`config.mk`:
```
export PLATFORM = ihp-sg13g2
export DESIGN_NAME = interrupt_request_service
export DESIGN_NICKNAME = d
export VERILOG_FILES = /design/src/rtl/interrupt_request_service.sv
export SDC_FILE = /design/constraint.sdc
export NUM_CORES = 1
export LEC_CHECK = 0
export BUFFER_PORTS_ARGS = -buffer_cell sg13g2_buf_4
export CORE_MARGIN = 30
export CORE_UTILIZATION = 35
export DETAILED_ROUTE_END_ITERATION = 7
export HOLD_SLACK_MARGIN = 0.05
export PLACE_DENSITY = 0.61
export REMOVE_ABC_BUFFERS = 1
export SKIP_CTS_REPAIR_TIMING = 1
export SKIP_LAST_GASP = 1
export SYNTH_ARGS = -nofsm -noshare
export SYNTH_HDL_FRONTEND = slang
export SYNTH_SLANG_ARGS = --single-unit
```
`constraint.sdc`:
```
create_clock -name clk -period 3.2 [get_ports clk]
set_input_delay 0.64 -clock clk [delete_from_list [all_inputs] [get_ports clk]]
set_output_delay 0.64 -clock clk [all_outputs]
set_load 0.01 [all_outputs]
```
`src/rtl/interrupt_request_service.sv`:
```
`default_nettype none
// ============================================================================
// Module   : interrupt_request_service
// Purpose  : Interrupt front end of the 8259A-style PIC. This block samples the
//            IR lines into the interrupt request register (IRR) and holds the
//            in-service register (ISR). It also runs the rotating priority
//            resolver that feeds the control logic.
// Revision : 1.0 - initial release
//
// Ports
//   clk                       system clock; all state updates on negedge
//   reset                     asynchronous, active-high
//   init                      ICW_1 write strobe, synchronous re-init
//   LTIM                      1 = level-triggered, 0 = edge-triggered
//   ir_in[7:0]                external IR0..IR7 request lines
//   interrupt_mask[7:0]       IMR, 1 = masked
//   EOI[7:0]                  one-hot ISR bits to clear this cycle
//   freeze                    hold IRR against IR-line changes during INTA
//   latch_in_service          copy current `interrupt` into ISR
//   clear_interrupt_request   IRR bits to clear this cycle
//   priority_rotate[2:0]      lowest-priority level
//   interrupt[7:0]            one-hot winning request, or 0
//   highest_level_in_service  one-hot highest-priority ISR bit, or 0
//   irr[7:0], isr[7:0]        register contents for the read path
//
// Build option
//   IR_INPUT_SYNC_EN : when defined, ir_in goes through a 2-flop negedge
//                      synchroniser. This adds 2 cycles of request latency.
// ============================================================================
module interrupt_request_service #(
  parameter int IR_WIDTH = 8
) (
  input  logic                clk,
  input  logic                reset,
  input  logic                init,
  input  logic                LTIM,
  input  logic [IR_WIDTH-1:0] ir_in,
  input  logic [IR_WIDTH-1:0] interrupt_mask,
  input  logic [IR_WIDTH-1:0] EOI,
  input  logic                freeze,
  input  logic                latch_in_service,
  input  logic [IR_WIDTH-1:0] clear_interrupt_request,
  input  logic [2:0]          priority_rotate,
  output logic [IR_WIDTH-1:0] interrupt,
  output logic [IR_WIDTH-1:0] highest_level_in_service,
  output logic [IR_WIDTH-1:0] irr,
  output logic [IR_WIDTH-1:0] isr
);

  localparam logic [IR_WIDTH-1:0] ALL_ONES = '1;

  logic [IR_WIDTH-1:0] ir_s;
  logic [IR_WIDTH-1:0] prev_ir;

  // --------------------------------------------------------------------------
  // IR input conditioning
  // --------------------------------------------------------------------------
`ifdef IR_INPUT_SYNC_EN
  logic [IR_WIDTH-1:0] ir_sync1;
  logic [IR_WIDTH-1:0] ir_sync2;

  // Reset to ones so lines already high out of reset do not look like edges.
  // init deliberately leaves these flops alone.
  always_ff @(negedge clk or posedge reset) begin
    if (reset) begin
      ir_sync1 <= ALL_ONES;
      ir_sync2 <= ALL_ONES;
    end else begin
      ir_sync1 <= ir_in;
      ir_sync2 <= ir_sync1;
    end
  end

  assign ir_s = ir_sync2;
`else
  assign ir_s = ir_in;
`endif

  // --------------------------------------------------------------------------
  // Rotation helpers. The vector is doubled so that a zero shift needs no
  // special case.
  // --------------------------------------------------------------------------
  function automatic logic [IR_WIDTH-1:0] rot_right(input logic [IR_WIDTH-1:0] v,
                                                    input logic [2:0]          n);
    logic [2*IR_WIDTH-1:0] dbl;
    dbl = {v, v} >> n;
    return dbl[IR_WIDTH-1:0];
  endfunction

  function automatic logic [IR_WIDTH-1:0] rot_left(input logic [IR_WIDTH-1:0] v,
                                                   input logic [2:0]          n);
    logic [2*IR_WIDTH-1:0] dbl;
    dbl = {v, v} << n;
    return dbl[2*IR_WIDTH-1:IR_WIDTH];
  endfunction

  // Isolate the lowest set bit (two's-complement trick).
  function automatic logic [IR_WIDTH-1:0] lowest_bit(input logic [IR_WIDTH-1:0] v);
    return v & (~v + IR_WIDTH'(1));
  endfunction

  // --------------------------------------------------------------------------
  // Priority resolver
  // --------------------------------------------------------------------------
  logic [2:0]          rot_amt;
  logic [IR_WIDTH-1:0] req;
  logic [IR_WIDTH-1:0] req_rot_win;
  logic [IR_WIDTH-1:0] isr_rot_win;
  logic [IR_WIDTH-1:0] req_win;

  // The 3-bit add wraps, which gives (priority_rotate + 1) mod 8.
  assign rot_amt     = priority_rotate + 3'd1;
  assign req         = irr & ~interrupt_mask;
  assign req_rot_win = lowest_bit(rot_right(req, rot_amt));
  assign isr_rot_win = lowest_bit(rot_right(isr, rot_amt));
  assign req_win     = rot_left(req_rot_win, rot_amt);

  assign highest_level_in_service = rot_left(isr_rot_win, rot_amt);

  // Both winners are one-hot in the rotated frame. A numerically smaller
  // value therefore means a strictly higher priority. Requests at or below
  // the current service level are blocked (fully nested mode).
  assign interrupt = ((isr_rot_win == '0) || (req_rot_win < isr_rot_win)) ? req_win : '0;

  // --------------------------------------------------------------------------
  // Next-state terms
  // --------------------------------------------------------------------------
  logic [IR_WIDTH-1:0] irr_set;
  logic [IR_WIDTH-1:0] irr_next;
  logic [IR_WIDTH-1:0] isr_next;

  assign irr_set = LTIM ? ir_s : (~prev_ir & ir_s);

  // A set requires ir_s high, so set and line-low clear never collide. An
  // explicit clear from the control logic overrides everything else.
  assign irr_next = (freeze ? irr : ((irr | irr_set) & ir_s)) & ~clear_interrupt_request;

  // The latch is applied after EOI, so a simultaneous latch wins on that bit.
  assign isr_next = (isr & ~EOI) | (latch_in_service ? interrupt : '0);

  // --------------------------------------------------------------------------
  // State
  // --------------------------------------------------------------------------
  always_ff @(negedge clk or posedge reset) begin
    if (reset) begin
      irr     <= '0;
      isr     <= '0;
      prev_ir <= ALL_ONES;
    end else if (init) begin
      irr     <= '0;
      isr     <= '0;
      prev_ir <= ALL_ONES;
    end else begin
      prev_ir <= ir_s;
      irr     <= irr_next;
      isr     <= isr_next;
    end
  end

endmodule
`default_nettype wire

```
==> flow_metrics.py <==
metrics = {
    "power": {
        "p_per_area_nw_per_um2": 134,
        "combinationalPowerShare_pct": 46.1,
        "clkPwrFrac_pct": 16.2,
        "leakagePower_nw": 511,
        "intPower_mw": 0.813,
        "vdd_drop_max_v": 0.00193,
        "netSwitchingFraction_pct": 30.0,
        "p_switching_mw": 0.349,
        "pwr-share-seq_pct": 37.7,
    },
    "timing": {
        "worst_pin_slew_ns": 0.216,
        "worst_slack_ns": -0.966,
        "skew_ns": 0.00779,
        "drv_fanout": 0,
        "rsz0062_at_grt": "yes",
        "hold_viol": 0,
        "maxSlewViolCount": 0,
        "hold_ws_ns": 0.371,
        "finalSetupTns_ns": -19.00,
        "setup_viol": 24,
        "slew_headroom_pct": 91.4,
    },
    "floorplan": {
        "taps": 0,
        "boundaryPins": 73,
        "die_y_um": 188,
        "fp.dieArea_um2": 35300,
        "start_util_pct": 36.1,
        "core_area_um2": 15900,
        "rows": 33,
        "die_w_um": 188,
    },
    "clocking": {
        "clockRootBuffer": "buf_4",
        "clock_path_buffers": 2,
        "clock_latency_ns": 0.20,
        "htree_levels": 2,
        "tritoncts": "built",
        "clk_pin_slew_ns": 0.03,
        "cts_buffers": 5,
        "numClockSinks": 24,
    },
    "cells_and_area": {
        "drive_gt1_share_pct": 30.1,
        "final_util_pct": 54.5,
        "area_growth_pct": 51.3,
        "diodes": 0,
        "final_cells": 657,
        "nFillCells": 930,
        "finalNetCount": 700,
    },
    "worst_setup_path": {
        "cp.arrival_ns": 3.53,
        "endpoint_kind": "primary output",
        "crit_type": "reg2out",
        "max_stage_delay_ns": 0.23,
        "path_max_fanout": 5,
        "required_ns": 2.56,
        "path_cells": "nor2b_2 -> mux4_1 -> buf_2 -> nor2_1 -> nand4_1 -> buf_2 -> a21o_1 -> a221oi_1 -> nand2_1 -> o21ai_1 -> buf_1 -> nor2b_1 -> buf_4",
        "startpoint_type": "flip-flop",
        "cpMostUsedCell": "buf_2",
        "crit_slowest_cell": "mux4_1",
        "worstSetupStartpoint": "irr[3]",
        "r2r-start": "irr[3]",
        "rr_worst_depth": 13,
    },
    "run": {
        "drv_cap": 0,
    },
    "synthesis": {
        "syn_area_per_cell_um2": 14.6,
        "synth_seq_cells": 24,
        "seq_area_frac_synth_pct": 20.6,
        "synth.distinct_cells": 38,
        "syn_area_um2": 5720,
        "ys_warn_count": 1,
        "synth_cells": 393,
    },
    "detailed_routing": {
        "routedWlPerCell_um": 24.8,
        "vias_per_cell": 5.70,
        "wl_mm": 16.3,
        "vias": 3742,
        "ant_nets": 0,
        "first_pass_iters": 4,
        "drtIter0Drc": 140,
        "drc": 0,
    },
    "status": {
        "outcome": "complete, but fails checks",
        "violations": "setup timing",
    },
    "hold_path": {
        "hp-start": "prev_ir[5]",
        "min_path_cells": 4,
        "hold_class": "reg2reg",
    },
    "place": {
        "place_hpwl_mm": 13.4,
        "io_buffers": 72,
        "placed_cells": 597,
        "place_ws_ns": -0.865,
        "gp_congestion": 0.521,
    },
    "grt": {
        "grt_pass1_vias": 3734,
        "grt_max_degree": 9,
        "grt.overflow.total": 0,
        "grt_usage_pct": 5.81,
        "antenna_found_initial": 0,
        "grt_pass1_wl_mm": 24.6,
    },
}
## kinds of logic after synthesis
logic type	synth area share [%]
AND/OR/NAND/NOR	28.6
AO/OA/AOI/OAI	11.8
XOR/XNOR	0.507
multiplexers	27.8
buffers and inverters	10.8
flip-flops	20.6
## power groups by stage
| stage | Sequential (mW) | Combinational, mW | Clock (mW) |
|---|---|---|---|
| after global routing | 0.439 | 0.579 | 0.215 |
| after CTS | 0.436 | 0.454 | 0.189 |
| final | 0.438 | 0.536 | 0.188 |
| after global placement | 0.438 | 0.446 | 0.0333 |
| after detailed placement | 0.439 | 0.453 | 0.0333 |
| after floorplan | 0.440 | 0.223 | 0.0333 |
## Yosys cell counts, drive strengths merged
| library cell | instances | area (um^2) |
|---|---|---|
| nor3 | 13 | 125 |
| nand3b | 7 | 88.9 |
| and3 | 1 | 12.7 |
| o21ai | 25 | 227 |
| or3 | 2 | 25.4 |
| a21oi | 22 | 210 |
| a22oi | 4 | 43.4 |
| a21o | 6 | 76.2 |
| or2 | 3 | 27.2 |
| inv | 22 | 129 |
| a221oi | 8 | 116 |
| nand3 | 5 | 45.4 |
| dfrbpq | 24 | 1180 |
| nand2 | 17 | 123 |
| nor2 | 83 | 610 |
| or4 | 2 | 29.0 |
| mux4 | 26 | 991 |
| buf | 34 | 488 |
| and4 | 2 | 29.0 |
| nor2b | 13 | 122 |
| xnor2 | 2 | 29.0 |
| mux2 | 33 | 601 |
| nand4 | 4 | 43.5 |
| nand2b | 15 | 136 |
| and2 | 6 | 54.4 |
| nor4 | 14 | 163 |
## path summary, 6_finish.rpt
| check | endpoint | slack, ns |
|---|---|---|
| setup / recovery | interrupt[1] | -0.97 |
| hold / removal | irr[5] | 0.37 |
| setup reg to reg | isr[0] | 1.33 |
| min in group asynchronous | irr[7] | 2.38 |
| max in group asynchronous | isr[3] | 0.61 |
| hold reg to reg | irr[5] | 0.37 |
## cell usage in the layout (no fill, tap or decap), drive strengths merged, types with 3 or more instances in the layout
master,netlist,routed
a21o,6,6
mux2,33,33
inv,22,45
o21ai,25,25
mux4,26,26
nand2b,15,15
nand3,5,5
buf,34,275
a21oi,22,22
nand2,17,17
nand4,4,4
nor2b,13,13
nand3b,7,7
a22oi,4,4
or2,3,3
dfrbpq,24,24
nor4,14,14
a221oi,8,8
nor2,83,83
nor3,13,13
and2,6,6
## critical path, delay by kind of cell, from the launching register on
family,cells,cell delay [ns]
simple gates,5,0.50
buf+inv,4,0.45
compound gates,3,0.37
mux,1,0.23
flops,1,0.19
## registers in the layout (all words and copies together), names as in the netlist
| signal | cells |
|---|---|
| prev_ir | 8 |
| irr | 8 |
| isr | 8 |
## layout make-up
cell class / count / area (um^2) / share of cell area (%)
clock inverter: 24 / 131 / 1.51
inverter: 21 / 152 / 1.76
multi-input combinational: 313 / 4160 / 48.1
clock buffer: 5 / 72.6 / 0.839
sequential: 24 / 1190 / 13.8
timing repair buffer: 270 / 2950 / 34.1
## per-stage QoR
| step | power, mW | cell area (um^2) |
|---|---|---|
| finish | 1.16 | 8650 |
| global route | 1.23 | 8650 |
| CTS | 1.08 | 7900 |
| detailed placement | 0.925 | 7700 |
| global placement | 0.918 | 7700 |
| floorplan | 0.695 | 5230 |
## layer usage
metal	GRT usage, %	vias to the layer above	routed length [um]
Metal5	0	-	0
Metal4	0	0	534
Metal3	8.94	87	6680
Metal2	15.0	1678	9070
Metal1	-	1977	-
(Power assumes the default switching activity.)
